$ cat src/rtl/dcmi_pkg.sv
// dcmi_pkg: shared state encoding and default word FIFO depth for the DCMI write scheduler
package dcmi_pkg;
  typedef enum logic [1:0] {IDLE, ARMED, RUN, DONE} state_t;
  localparam int FIFO_DEPTH_DEF = 4;
endpackage

$ cat src/rtl/dcmi_wfifo.sv
// dcmi_wfifo: synchronous word FIFO with count-based full/empty and a combinational head
module dcmi_wfifo import dcmi_pkg::*; #(
  parameter int DEPTH = FIFO_DEPTH_DEF,
  parameter int W = 32
) (
  input  logic         clk,
  input  logic         rst,
  input  logic         flush,
  input  logic         push,
  input  logic         pop,
  input  logic [W-1:0] din,
  output logic [W-1:0] dout,
  output logic         full,
  output logic         empty
);
  localparam int AW = $clog2(DEPTH);
  logic [W-1:0] mem [DEPTH];
  logic [AW-1:0] wp, rp;
  logic [AW:0] cnt;
  // storage write at the tail
  always_ff @(posedge clk)
    if (push && !flush) mem[wp] <= din;
  // pointers and occupancy; flush empties in one cycle
  always_ff @(posedge clk)
    if (rst || flush) begin
      wp <= '0;
      rp <= '0;
      cnt <= '0;
    end else begin
      wp <= wp + AW'(push);
      rp <= rp + AW'(pop);
      cnt <= cnt + (AW+1)'(push) - (AW+1)'(pop);
    end
  assign dout = mem[rp];
  assign full = cnt == (AW+1)'(DEPTH);
  assign empty = cnt == '0;
endmodule

$ cat src/rtl/dcmi_wr_sched.sv
// dcmi_wr_sched: buffers camera words and schedules RAM writes over a start/length window
module dcmi_wr_sched import dcmi_pkg::*; #(
  parameter int FIFO_DEPTH = FIFO_DEPTH_DEF
) (
  input  logic        hclk,
  input  logic        rst,
  input  logic        dma_en,
  input  logic        circ_mode,
  input  logic        frame_start,
  input  logic [17:0] dma_saddr,
  input  logic [17:0] dma_len,
  input  logic        in_vld,
  input  logic [31:0] in_data,
  output logic        ram_wr_req,
  input  logic        ram_wr_ack,
  output logic [23:0] ram_waddr,
  output logic [31:0] ram_wdata,
  output logic        busy,
  output logic        half_done,
  output logic        xfer_done,
  output logic        ovfl_err
);
  state_t state, nxt;
  logic [15:0] base, words, count, sh_base, sh_words, cnt_n, nw;
  logic pend, held, full, empty, push, pop, flush, apply, restart, ack_ok, push_try;
  logic done_n, half_n, ovf_n, unused;
  logic [31:0] head;
  dcmi_wfifo #(.DEPTH(FIFO_DEPTH), .W(32)) u_fifo (
    .clk(hclk), .rst(rst), .flush(flush), .push(push), .pop(pop),
    .din(in_data), .dout(head), .full(full), .empty(empty)
  );
  // a deferred restart masks new requests once the in-flight one has been acked
  assign ram_wr_req = state == RUN && !empty && (!pend || held);
  assign ack_ok = ram_wr_req && ram_wr_ack;
  assign restart = frame_start || pend;
  assign apply = restart && dma_en && state != IDLE && !ram_wr_req;
  assign nw = frame_start ? dma_len[17:2] : sh_words;
  assign push_try = in_vld && state == RUN;
  assign pop = ack_ok || (state == DONE && !empty);
  assign push = push_try && (!full || pop);
  assign ovf_n = !flush && ((push_try && full && !pop) || (state == DONE && !empty));
  assign ram_waddr = {6'b0, base + count, 2'b00};
  assign ram_wdata = ram_wr_req ? head : '0;
  assign busy = state == ARMED || state == RUN;
  assign unused = ^{dma_saddr[1:0], dma_len[1:0]};
  // next state, word counter and completion pulses
  always_comb begin
    nxt = state;
    flush = 1'b0;
    cnt_n = count;
    done_n = 1'b0;
    half_n = 1'b0;
    if (!dma_en && (!ram_wr_req || ram_wr_ack)) begin
      nxt = IDLE;
      flush = 1'b1;
      cnt_n = '0;
    end else if (apply) begin
      nxt = nw == '0 ? DONE : RUN;
      flush = 1'b1;
      cnt_n = '0;
      done_n = nw == '0;
    end else if (state == IDLE) begin
      nxt = ARMED;
    end else if (ack_ok) begin
      half_n = words > 16'd1 && count == (words >> 1) - 16'd1;
      done_n = count == words - 16'd1;
      cnt_n = done_n ? '0 : count + 16'd1;
      nxt = (done_n && !circ_mode) ? DONE : state;
    end
  end
  // state, window latches, restart deferral and registered pulses
  always_ff @(posedge hclk)
    if (rst) begin
      state <= IDLE;
      base <= '0;
      words <= '0;
      count <= '0;
      sh_base <= '0;
      sh_words <= '0;
      pend <= 1'b0;
      held <= 1'b0;
      half_done <= 1'b0;
      xfer_done <= 1'b0;
      ovfl_err <= 1'b0;
    end else begin
      state <= nxt;
      count <= cnt_n;
      pend <= restart && dma_en && state != IDLE && ram_wr_req;
      held <= ram_wr_req && !ram_wr_ack;
      half_done <= half_n;
      xfer_done <= done_n;
      ovfl_err <= ovf_n;
      if (frame_start) begin
        sh_base <= dma_saddr[17:2];
        sh_words <= dma_len[17:2];
      end
      if (apply) begin
        base <= frame_start ? dma_saddr[17:2] : sh_base;
        words <= nw;
      end
    end
endmodule

$ cat config.mk
export PLATFORM = asap7
export DESIGN_NAME = dcmi_wr_sched
export DESIGN_NICKNAME = d
export VERILOG_FILES = /design/src/rtl/dcmi_pkg.sv /design/src/rtl/dcmi_wfifo.sv /design/src/rtl/dcmi_wr_sched.sv
export SDC_FILE = /design/constraint.sdc
export NUM_CORES = 1
export LEC_CHECK = 0
export BUFFER_PORTS_ARGS = -buffer_cell BUFx2_ASAP7_75t_R
export CELL_PAD_IN_SITES_DETAIL_PLACEMENT = 0
export CELL_PAD_IN_SITES_GLOBAL_PLACEMENT = 1
export CORE_MARGIN = 1
export CORE_UTILIZATION = 28
export CORNER = TC
export CTS_BUF_LIST = BUFx8_ASAP7_75t_R
export DETAILED_ROUTE_END_ITERATION = 16
export PLACE_DENSITY_LB_ADDON = 0.1
export SLEW_MARGIN = 0
export SYNTH_ARGS = -nofsm -noshare
export SYNTH_HDL_FRONTEND = slang
export SYNTH_HIERARCHICAL = 1
export SYNTH_MINIMUM_KEEP_SIZE = 0
export SYNTH_SLANG_ARGS = --single-unit
$ cat constraint.sdc
# times in ps, capacitances in fF
create_clock -name hclk -period 640 [get_ports hclk]
set_input_delay 32 -clock hclk [delete_from_list [all_inputs] [get_ports hclk]]
set_output_delay 32 -clock hclk [all_outputs]
set_load 5 [all_outputs]
# Word-level counts from Yosys, hierarchy flattened
# Memory sizes are Yosys's and may differ from the RTL's. A register that Yosys moved wholly into a read port is not among the register bits.
# Cells that the tools add are included.
classes:
  n_mux: 17
  bitwise: 2
  reduce_logical: 46
  add_sub_neg: 8
  eq_ne: 6
  order_cmp: 1
op_table:
  columns: ["op", "count"]
  rows:
  - ["16-bit two-way mux", 3]
  - ["16-bit == test", 2]
  - ["32-bit two-way mux", 1]
  - ["1-bit logical AND", 18]
  - ["16-bit by 1-bit adder with 16-bit output, second input constant", 1]
  - ["16-bit adder", 1]
  - ["16-bit by 1-bit greater-than comparator with 1-bit output, second input constant", 1]
  - ["16-bit zero test", 1]
  - ["15-bit by 1-bit subtractor with 16-bit output, second input constant", 1]
  - ["16-bit by 1-bit subtractor with 16-bit output, second input constant", 1]
  - ["2-bit two-way mux", 5]
  - ["1-bit zero test", 9]
  - ["1-bit logical OR", 8]
  - ["1-bit two-way mux", 8]
  - ["3-bit nonzero test", 2]
  - ["5-bit OR reduction", 1]
  - ["2-bit by 1-bit adder with 2-bit output", 2]
  - ["2-bit == test, second input constant", 2]
  - ["2-bit AND reduction", 2]
  - ["3-bit by 1-bit adder with 3-bit output", 1]
  - ["3-bit == test, second input constant", 1]
  - ["3-bit zero test", 1]
  - ["3-bit OR reduction", 1]
  - ["3-bit by 1-bit subtractor with 3-bit output", 1]
  - ["5 further kinds", 6]
totals:
  register_bits: 94
  ramBits: 128
  wordCells: 95
  input_bits: 75
  mem_count: 1
  out_inout_bits: 61
mem_list:
  columns: ["name", "words", "word_bits", "read_ports", "rd_clocked_by_memory_dff", "write_ports", "line_no", "source"]
  rows:
  - ["u_fifo.mem", 4, 32, 1, 1, 1, "dcmi_wfifo.sv:17", "logic [W-1:0] mem [DEPTH];"]

# Logic depth before layout (Yosys ltp)
# Gate-level depths: netlist (run 1).
logic_depth:
  depth_word: 12
  ltp_mapped: 13
  ltp_nobuf: 11

# Hierarchy
# Netlist (run 1), hierarchy kept.
modules_own_cells:
  columns: ["mod", "area_each_um2", "n_inst", "cells_each", "seq_area_each_um2"]
  rows:
  - ["dcmi_wfifo", 99.057, 1, 805, 39.366]
  - ["dcmi_wr_sched", 87.509, 1, 693, 25.369]

# Least setup slack after synthesis (run 1)
# OpenSTA, ideal clock, no wires.
synth_path:
  path_type: "flip-flop to output port"
  from: "register count[0]"
  to: "output ram_waddr[16]"
  n_path_buf: 1
  slack_ps: 199.0
  path_stages_with_launch: 13
  arrival_time_ps: 409.0
  required_time_ps: 608.0
  path_cell_list: "DFFHQNx1 -> BUFx2 -> OR2x2 -> INVx1 -> FAx1 -> MAJx2 -> OA221x2 -> OA222x2 -> OR3x1 -> OR4x1 -> AND4x1 -> AND3x1 -> OR3x1"
synth_via:
  elab_chain_len: 1
synth_rtl:
  columns: ["element", "line_no", "source"]
  rows:
  - ["start: declaration", "dcmi_wr_sched.sv:24", "logic [15:0] base, words, count, sh_base, sh_words, cnt_n, nw;"]
  - ["start signal: assignment", "dcmi_wr_sched.sv:87", "count <= cnt_n;"]
  - ["16-bit adder", "dcmi_wr_sched.sv:42", "assign ram_waddr = {6'b0, base + count, 2'b00};"]
  - ["end: declaration", "dcmi_wr_sched.sv:16", "output logic [23:0] ram_waddr,"]
# Every way passes these cells.

# Final worst setup path (run 1)
layout_path:
  from: "register count[1]"
  to: "output ram_waddr[16]"
# The elaborated chain is that of the path after synthesis.

==> results of run 1 <==
-- sequential cells by signal, indices dropped and copies added (netlist names), 2 cells and up --
name        count
state           2
base           16
u_fifo/mem    128
u_fifo/wp       2
u_fifo/cnt      3
u_fifo/rp       2
words          16
sh_base        16
sh_words       16
count          16
-- power by group --
part | internal (W) | total (W) | switching (W)
sequential | 0.000422 | 0.000428 | 0.00000593
combinational | 0.0000545 | 0.000106 | 0.0000515
clock | 0.000205 | 0.000366 | 0.000162
-- metal layers --
metal,track usage (%),wire [um]
M4,1.72,281
M3,14.3,2240
M2,18.7,2220
M5,1.31,124
M7,0,0
M6,0,0
-- logic make-up after synthesis --
family | Yosys count
xor+xnor | 76
buf+inv | 320
flops | 222
other cells | 1
simple gates | 516
compound gates | 353
fa+ha+maj | 10
-- tightest hold or removal path, stage by stage --
cell and delay (ps):
BUFx2 15, BUFx2 21, AND5x1 25, AO21x1 17
-- placed cells by master, fill, tap and decap left out, drive strengths merged --
master  count
OR4        12
TIELO       8
BUF       279
MAJ         8
OR5        35
AO32        2
AND4       22
AO221       5
AO211       1
AOI211     28
INV       191
XOR2       29
DFFHQN    222
OA21       79
AOI21       2
OAI21       6
OA211      44
NAND2      97
FA          2
AND5      104
NOR3        2
OA222       3
OAI22       1
NOR2       79
AND2       82
XNOR2      47
AND3       39
OR2        21
OA221       1
AO21      181
OR3        23
-- stage by stage --
step	worst slack (ps)	cell area (sq um)
3_3_place_gp	146	192
2_1_floorplan	199	187
5_1_grt	36.4	207
6_report	65.7	207
3_5_place_dp	148	192
4_1_cts	57.6	207
-- area by class of cell --
cell class	instances	area (sq um)	area share [%]
Clock buffer	38	6.65	3.21
Clock inverter	18	0.846	0.408
Inverter	173	7.70	3.71
Multi-Input combinational cell	955	102	49.2
Sequential cell	222	64.8	31.3
Tap cell	238	6.94	3.35
Tie cell	8	0.350	0.169
Timing Repair Buffer	241	17.9	8.65
-- cells in the mapped netlist, types with 5 or more instances --
master    instances  area (sq um)
AND4x1           20          2.04
AND2x2           81          7.09
OA211x2          44          5.13
BUFx6f           13          1.90
NOR2x1           79          6.91
OR3x1            23          2.01
AND5x1          103          12.0
MAJx2             8          1.05
OR4x1             9         0.919
XNOR2x2          46          7.38
INVx1           168          7.35
AO21x1           91          7.96
AND3x1           39          3.41
AOI211x1         28          4.90
AO21x2           90          9.19
NAND2x1          97          8.49
OR5x1            35          4.08
BUFx2           116          8.46
AO221x1           5         0.729
BUFx3            15          1.31
OAI21x1           6         0.700
DFFHQNx1        222          64.7
XOR2x2           29          4.65
OA21x2           79          8.06
OR2x2            21          1.84
-- how the worst min path moves through the flow --
stage                      start                end  slack [ps]  cells past startpoint
2_1_floorplan                rst      u_fifo/cnt[1]          40                      2
3_3_place_gp   u_fifo/mem[0][14]  u_fifo/mem[0][14]          66                      2
3_5_place_dp   u_fifo/mem[0][14]  u_fifo/mem[0][14]          66                      2
4_1_cts              in_data[15]  u_fifo/mem[0][15]           4                      4
5_1_grt              in_data[18]  u_fifo/mem[1][18]           4                      4
6_report             in_data[15]  u_fifo/mem[0][15]           9                      4
==> impl_metrics.ini, run 1 <==
[outcome]
status = completed

[worst_setup_path]
worst-endpoint-required_ps = 608
timing.critical_path.cells = INVx1 -> FAx1 -> MAJx2 -> OA221x2 -> OA222x2 -> OR3x1 -> OR4x1 -> AND4x1 -> AND3x1 -> OR3x1 -> BUFx2
worst_setup_path_endpoint = ram_waddr[16]
crit-reg2reg-launch = state[0]
worstSetupPathDepth = 11
first_element_of_the_critical_path = count[1]
critPathTopFamily = simple AND/OR/NAND/NOR gates
rr_worst_depth = 11
timing.reg2reg.setup_slack_ps = 148
critPathArrivalTime_ps = 542
timing.critical_path.mode_cell = OR3x1
worstSetupPathType = reg -> out
cp-start-kind = register
regToRegEndpoint = u_fifo/cnt[2]
timing.critical_path.to_type = output pin
cp_max_fo = 9
cp_num_buf_inv = 2
master_of_the_slowest_instance_on_the_critical_path = DFFHQNx1
max_stage_delay_ps = 78

[place]
dp.cells = 1732
gp_congestion = 0.540
io_buffers = 123
post-dp-hpwl_um = 2860

[global_routing]
grt_start_max_net_pins = 100
global_route_wire_length_before_repair_um = 7260
grt.overflow.total = 0
track_usage_pct = 7.40
first_global_vias = 12799

[clocking]
cts_buffer_depth = 3
clock-root-buffer = BUFx8
htreeDepth = 1
worst_setup_hold_path_clk_slew_ps = 15
clkLatencyLatePin_ps = 87
cts_hold_buffers = 105
cts_made_buffers = 30
clock_sink_count = 222
tritoncts = built
cts_resized = 0
cts_post_setup_buffers_inserted = 0

[cells_and_area]
fill_cells = 3244
area_growth_pct = 11.1
nNetsFinal = 1708
layout.cells.non_filler = 1893
diodes = 0
layout-drive-gt1-share_pct = 42.4
utilization_of_the_core_after_routing_pct = 31.4

[hold_path]
worstHoldPathType = in -> reg

[floorplanning]
initial_core_util_pct = 28.2
row_count = 95
placeableCoreArea_sq_um = 661
die_h_um = 27.8
io_pins = 136
dieArea_sq_um = 774
die_x_um = 27.8

[run]
maxCapViolCount = 0

[sta]
drv_slew = 0
rsz_0062_raised_after_global_routing = false
worst_case_headroom_to_the_max_slew_limit_pct = 19.6
timing.clock.skew_ps = 5.47
final.hold.worst_slack_ps = 9.39
final_period_utilization_pct = 89.7
timing.setup.tns_ps = 0
finalHoldViolCount = 0
tightestPinTransition_ps = 257
setup_violations = 0
period_minus_ws_final_ps = 574
max_freq_mhz = 1740

[drt]
vias_per_cell = 7.26
final_antenna_net_count = 0
finalWirelength_um = 4870
route.detailed.wl_per_inst_um = 2.57
dr_total_vias = 13738
drt-initial-drc-count = 226
drc_errors = 0
dr.pass1.iters = 4

[pwr]
total_leakage_power_nw = 203
vdd.ir_drop.worst_mv = 1.25
post-layout-total-power_w = 0.000900
power_per_cell_area_nw_per_um2 = 4340

[synthesis]
ys_async_sr_fraction_pct = 0
synth-xor-area-share_pct = 6.54
dominantRegCellSynth = DFFHQNx1
synth-adder-area-share_pct = 0.781
synth-compound-area-share_pct = 20.5
yosysSeqAreaShare_pct = 34.7
largest_family_of_logic_cells_by_synthesized_area = simple AND/OR/NAND/NOR gates
ys_ff_latch = 222
synthSimpleGateAreaFrac_pct = 26.9
synth-warning-count = 33
netlist-cell-type-count = 43
post_synthesis_instance_area_sq_um = 187
synth_cells = 1498
post_synth.cell_area_avg_sq_um = 0.125
Power figures use the tool's default switching activity.
==> run 2, diff against run 1 <==
==> constraint.sdc (replaced) <==
# times in ps, capacitances in fF
create_clock -name hclk -period 720 [get_ports hclk]
set_input_delay 36 -clock hclk [delete_from_list [all_inputs] [get_ports hclk]]
set_output_delay 36 -clock hclk [all_outputs]
set_load 5 [all_outputs]
==> run 2 against run 1 <==
Global-route usage down 0.11 points. Clock skew up 0.46 ps. Cell count down 1.3%. Highest routed layer unchanged. Die area unchanged.
==> impl_metrics.ini, run 2 (synthesis results as in run 1) <==
[outcome]
status = completed

[global_routing]
track_usage_pct = 7.29
global_route_wire_length_before_repair_um = 7160
grt.overflow.total = 0
first_global_vias = 12623
grt_start_max_net_pins = 101

[drt]
route.detailed.wl_per_inst_um = 2.58
vias_per_cell = 7.35
dr.pass1.iters = 4
final_antenna_net_count = 0
dr_total_vias = 13737
finalWirelength_um = 4810
drt-initial-drc-count = 296
drc_errors = 0

[cells_and_area]
nNetsFinal = 1687
final_common_cell = DFFHQNx1
largest_register_ff_count = 128
most_frequent_cells_in_the_layout = DFFHQNx1, BUFx2, INVx1, AND5x1, NAND2x1
layout.cells.non_filler = 1868
layout-drive-gt1-share_pct = 41.3
area_growth_pct = 9.99
diodes = 0
registers.top_by_ff_count = u_fifo/mem
fill_cells = 3232

[sta]
final_period_utilization_pct = 80.4
rsz_0062_raised_after_global_routing = false
timing.clock.skew_ps = 5.93
tightestPinTransition_ps = 264
setup_violations = 0
worst_case_headroom_to_the_max_slew_limit_pct = 17.4
timing.setup.tns_ps = 0
max_freq_mhz = 1730
post-route-worst-setup-slack_ps = 141
drv_slew = 0
period_minus_ws_final_ps = 579
finalHoldViolCount = 0

[clocking]
cts_hold_buffers = 84
tritoncts = built
clock_sink_count = 222
clock-root-buffer = BUFx8
cts_post_setup_buffers_inserted = 0
cts_resized = 0
cts_buffer_depth = 3
htreeDepth = 1
clkLatencyLatePin_ps = 87
worst_setup_hold_path_clk_slew_ps = 15
cts_made_buffers = 30

[worst_setup_path]
regToRegEndpoint = u_fifo/mem[3][2]
max_stage_delay_ps = 83
timing.reg2reg.setup_slack_ps = 233
cp_num_buf_inv = 2
critPathTopFamily = simple AND/OR/NAND/NOR gates
master_of_the_slowest_instance_on_the_critical_path = DFFHQNx1
crit-reg2reg-launch = state[0]
cp-start-kind = register
worst-endpoint-required_ps = 684
timing.critical_path.cells = OR2x2 -> INVx1 -> FAx1 -> MAJx2 -> OA221x2 -> OA222x2 -> OR3x1 -> OR4x1 -> AND4x1 -> AND3x1 -> OR3x1 -> BUFx2
rr_worst_depth = 9
timing.critical_path.mode_cell = OR3x1
timing.critical_path.to_type = output pin
critPathArrivalTime_ps = 543
cp_max_fo = 9
worstSetupPathType = reg -> out

[pwr]
p_switching_w = 0.000189
total_leakage_power_nw = 201
vdd.ir_drop.worst_mv = 1.11
internal_power_w = 0.000594
share_comb_of_total_power_pct = 11.8
power_per_cell_area_nw_per_um2 = 3820
clkPwrFrac_pct = 39.6
power_switching_share_pct = 24.1
seqPwrFrac_pct = 48.6

[floorplanning]
die_h_um = 27.8
io_pins = 136
row_count = 95
initial_core_util_pct = 28.2
placeableCoreArea_sq_um = 661
die_x_um = 27.8
dieArea_sq_um = 774

[place]
io_buffers = 123
post-dp-hpwl_um = 2870
gp_congestion = 0.540
dp.cells = 1732
placement.setup.worst_slack_ps = 229

[run]
maxCapViolCount = 0

[hold_path]
min_from = dma_saddr[2]
worstHoldPathType = in -> reg
hold_depth = 5
min_to = sh_base[0]
[run 2: cell type report]
| type | instances | area, sq um | area share (%) |
|---|---|---|---|
| tap | 238 | 6.94 | 3.38 |
| sequential | 222 | 64.8 | 31.6 |
| clock inverter | 16 | 0.700 | 0.341 |
| multi-input combinational | 955 | 102 | 49.7 |
| clock buffer | 36 | 6.30 | 3.07 |
| timing repair buffer | 220 | 16.3 | 7.97 |
| inverter | 173 | 7.70 | 3.75 |
| tie | 8 | 0.350 | 0.171 |
[run 2: tightest hold or removal path, delay by kind of cell]
kind	cells	cell delay [ps]
buffers and inverters	2	32
AOI/OAI and AO/OA	1	20
and+or+nand+nor	2	18
[run 2: how the worst max path moves through the flow]
stage,start,cells after the start,slack (ps),endpoint
final,count[0],12,141,ram_waddr[16]
after global routing,count[1],11,116,ram_waddr[16]
after CTS,count[0],12,132,ram_waddr[16]
after detailed placement,count[0],12,229,ram_waddr[16]
after global placement,count[0],12,230,ram_waddr[16]
after floorplan,count[0],12,275,ram_waddr[16]
[run 2: power by group through the flow]
stage	sequential [W]	clock [W]	combinational, W
after global placement	0.000392	0	0.0000848
after detailed placement	0.000392	0	0.0000849
after floorplan	0.000390	0	0.0000709
after CTS	0.000380	0.000319	0.0000930
after global routing	0.000380	0.000332	0.0000972
final	0.000380	0.000310	0.0000925
[run 2: through the flow]
stage	hold slack, ps	power, W	instance area (sq um)	util (%)
after floorplan	44.0	0.000461	187	-
after global placement	65.5	0.000477	192	29.1
after detailed placement	65.1	0.000477	192	29.1
after CTS	0.0547	0.000792	205	31.1
after global routing	0.330	0.000809	205	31.1
final	6.72	0.000783	205	31.1
[run 2: layer usage]
layer	vias up	GRT usage (%)	wire, um
M5	0	1.25	111
M3	554	14.0	2180
M2	7653	18.5	2200
M6	0	0	0
M1	5411	-	-
M4	119	1.87	325
M7	-	0	0
==> run 3, diff against run 2 <==
--- a/config.mk
+++ b/config.mk
@@ -5,6 +5,7 @@
 export SDC_FILE = /design/constraint.sdc
 export NUM_CORES = 1
 export LEC_CHECK = 0
+export ABC_AREA = 1
 export BUFFER_PORTS_ARGS = -buffer_cell BUFx2_ASAP7_75t_R
 export CELL_PAD_IN_SITES_DETAIL_PLACEMENT = 0
 export CELL_PAD_IN_SITES_GLOBAL_PLACEMENT = 1
==> constraint.sdc (replaced) <==
# times in ps, capacitances in fF
create_clock -name hclk -period 520 [get_ports hclk]
set_input_delay 26 -clock hclk [delete_from_list [all_inputs] [get_ports hclk]]
set_output_delay 26 -clock hclk [all_outputs]
set_load 5 [all_outputs]
==> run 3 against run 2 <==
Die area rose by 4.9%. Count of clock-buffer cells in the layout did not move. Critical path depth did not move. Largest cell class unchanged.
==> impl_metrics.ini, run 3 <==
[drt]
drt-initial-drc-count = 185
dr_total_vias = 14224
route.layer.m2.wl_um = 2170
vias_per_cell = 6.63
drc_errors = 0
route.detailed.wl_per_inst_um = 2.39
final_antenna_net_count = 0
routed-wl-m3_um = 2570
finalWirelength_um = 5130
m4RoutedLength_um = 244
dr.pass1.iters = 4

[global_routing]
grt_start_max_net_pins = 97
global_route.usage.m3_pct = 16.2
global_route_wire_length_before_repair_um = 7700
first_global_vias = 13759
grt.overflow.total = 0
grt_util_m4_pct = 1.48
groute.layer.m2.usage_pct = 17.5
track_usage_pct = 7.57
globalRoute.busiestLayer = M2

[sta]
final_period_utilization_pct = 95.9
period_minus_ws_final_ps = 499
setup_violations = 0
post-route-worst-setup-slack_ps = 21.4
tightestPinTransition_ps = 247
finalHoldViolCount = 0
timing.clock.skew_ps = 6.84
max_freq_mhz = 2010
rsz_0062_raised_after_global_routing = false
worst_case_headroom_to_the_max_slew_limit_pct = 22.9
drv_slew = 0
timing.setup.tns_ps = 0

[cells_and_area]
fill_cells = 3470
nNetsFinal = 1956
diodes = 0
largest_register_ff_count = 128
most_frequent_cells_in_the_layout = BUFx2, NAND2x1, DFFHQNx1, AO21x1, INVx1
area_growth_pct = 15.2
final_area_sq_um = 226
registers.top_by_ff_count = u_fifo/mem
final_common_cell = BUFx2
layout-drive-gt1-share_pct = 35.4

[worst_setup_path]
timing.critical_path.cells = AND3x1 -> NOR2x1 -> NAND2x1 -> AOI21x1 -> NAND2x1 -> INVx1 -> AO21x1 -> OA21x2 -> NAND2x2 -> BUFx6f -> OR3x1 -> NAND2x1
timing.critical_path.mode_cell = NAND2x1
worst-endpoint-required_ps = 596
timing.critical_path.to_type = register
max_stage_delay_ps = 67
critPathArrivalTime_ps = 575
cp_max_fo = 96
cp-start-kind = register
worstSetupPathType = reg -> reg
master_of_the_slowest_instance_on_the_critical_path = DFFHQNx1

[floorplanning]
row_count = 97
initial_core_util_pct = 28.4
die_x_um = 28.5
die_h_um = 28.5
io_pins = 136
placeableCoreArea_sq_um = 693
dieArea_sq_um = 812

[run]
maxCapViolCount = 0

[synthesis]
synth-warning-count = 33
yosys.area.top_type_share_pct = 32.9
synth-compound-area-share_pct = 20.2
synthSimpleGateAreaFrac_pct = 32.5
yosysSeqAreaShare_pct = 32.9
post_synth.cell_area_avg_sq_um = 0.120
synth-adder-area-share_pct = 0.208
synth_most_common_cell = NAND2x1
yosysTopAreaCell = DFFHQNx1
dominantRegCellSynth = DFFHQNx1
largest_family_of_logic_cells_by_synthesized_area = simple AND/OR/NAND/NOR gates
ys_ff_latch = 222
synth-xor-area-share_pct = 5.80
netlist_top_cells_area = DFFHQNx1, NAND2x1, AO21x1
ys_async_sr_fraction_pct = 0
post_synthesis_instance_area_sq_um = 196
synth_cells = 1634
synth_common_cells = NAND2x1, DFFHQNx1, AO21x1
netlist-cell-type-count = 36

[clocking]
clkLatencyLatePin_ps = 89
clock-root-buffer = BUFx8
cts_buffer_depth = 3
tritoncts = built
cts_made_buffers = 31
worst_setup_hold_path_clk_slew_ps = 15
htreeDepth = 1
clock_sink_count = 222

[place]
post-dp-hpwl_um = 3290
placedInstanceArea_sq_um = 206
gp_congestion = 0.540
io_buffers = 123
placement.setup.worst_slack_ps = 40.4

[pwr]
total_leakage_power_nw = 214
power_per_cell_area_nw_per_um2 = 5750
vdd.ir_drop.worst_mv = 2.28

[hold_path]
worstHoldPathType = in -> reg

[outcome]
status = completed
[run 3: metrics by stage]
stage	hold slack, ps	total power [W]	cells	util (%)
CTS	0.574	0.00131	2144	32.6
detailed placement	58.4	0.000852	1912	29.7
floorplan	35.2	0.000816	1641	-
global placement	58.0	0.000853	1912	29.7
finish	5.17	0.00130	2145	32.7
global route	0.0818	0.00135	2145	32.7
[run 3: logic make-up (layout without fill, tap and decap cells)]
group / after synthesis / count (layout)
xor gates and xnor gates: 71 / 71
other: 1 / 8
DFF: 222 / 222
and+or+nand+nor: 676 / 676
adders and majority gates: 2 / 2
AOI/OAI and AO/OA: 388 / 388
buffers and inverters: 274 / 535
[run 3: path summary, 6_finish.rpt]
check,from,to,slack (ps),cells after the start
setup reg to reg,u_fifo/cnt[1],u_fifo/mem[0][29],21,12
hold reg to reg,u_fifo/mem[0][6],u_fifo/mem[0][6],62,2
hold / removal,ram_wr_ack,held,5,5
setup / recovery,u_fifo/cnt[1],u_fifo/mem[0][29],21,12
[run 3: what timing repair did]
item / in CTS / in global routing
hold buffers: 176 / 1
setup buffers: 0 / 0
resized for setup: 0 / 0
endpoints found under the hold margin: 190 / 1
[run 3: critical path, delay by kind of cell (launching register included)]
| family | cells | cell delay [ps] |
|---|---|---|
| AOI/OAI and AO/OA | 3 | 112 |
| buffers and inverters | 2 | 66 |
| DFF | 1 | 67 |
| and+or+nand+nor | 7 | 168 |
[run 3: final cells by class]
class | instances | area (sq um) | area share [%]
flip-flops and latches | 222 | 64.7 | 28.6
tie cells | 8 | 0.350 | 0.155
inverters | 151 | 6.75 | 2.98
clock inverters | 20 | 1.06 | 0.470
multi-input cells | 1137 | 115 | 51.0
clock buffers | 36 | 6.30 | 2.78
repair buffers | 328 | 24.7 | 10.9
well taps | 243 | 7.09 | 3.13
[run 3: power breakdown]
group	leakage, nW	total, W	switching, W	internal, W
clock	9.44	0.000448	0.000206	0.000242
sequential	48.7	0.000583	0.0000208	0.000562
combinational	156	0.000271	0.000136	0.000135
[run 3: layer usage]
metal / vias to the layer above / share of wire, %
M5: 0 / 2.9
M3: 427 / 50
M2: 7896 / 42
M6: 0 / 0
M1: 5775 / -
M4: 126 / 4.8
M7: - / 0
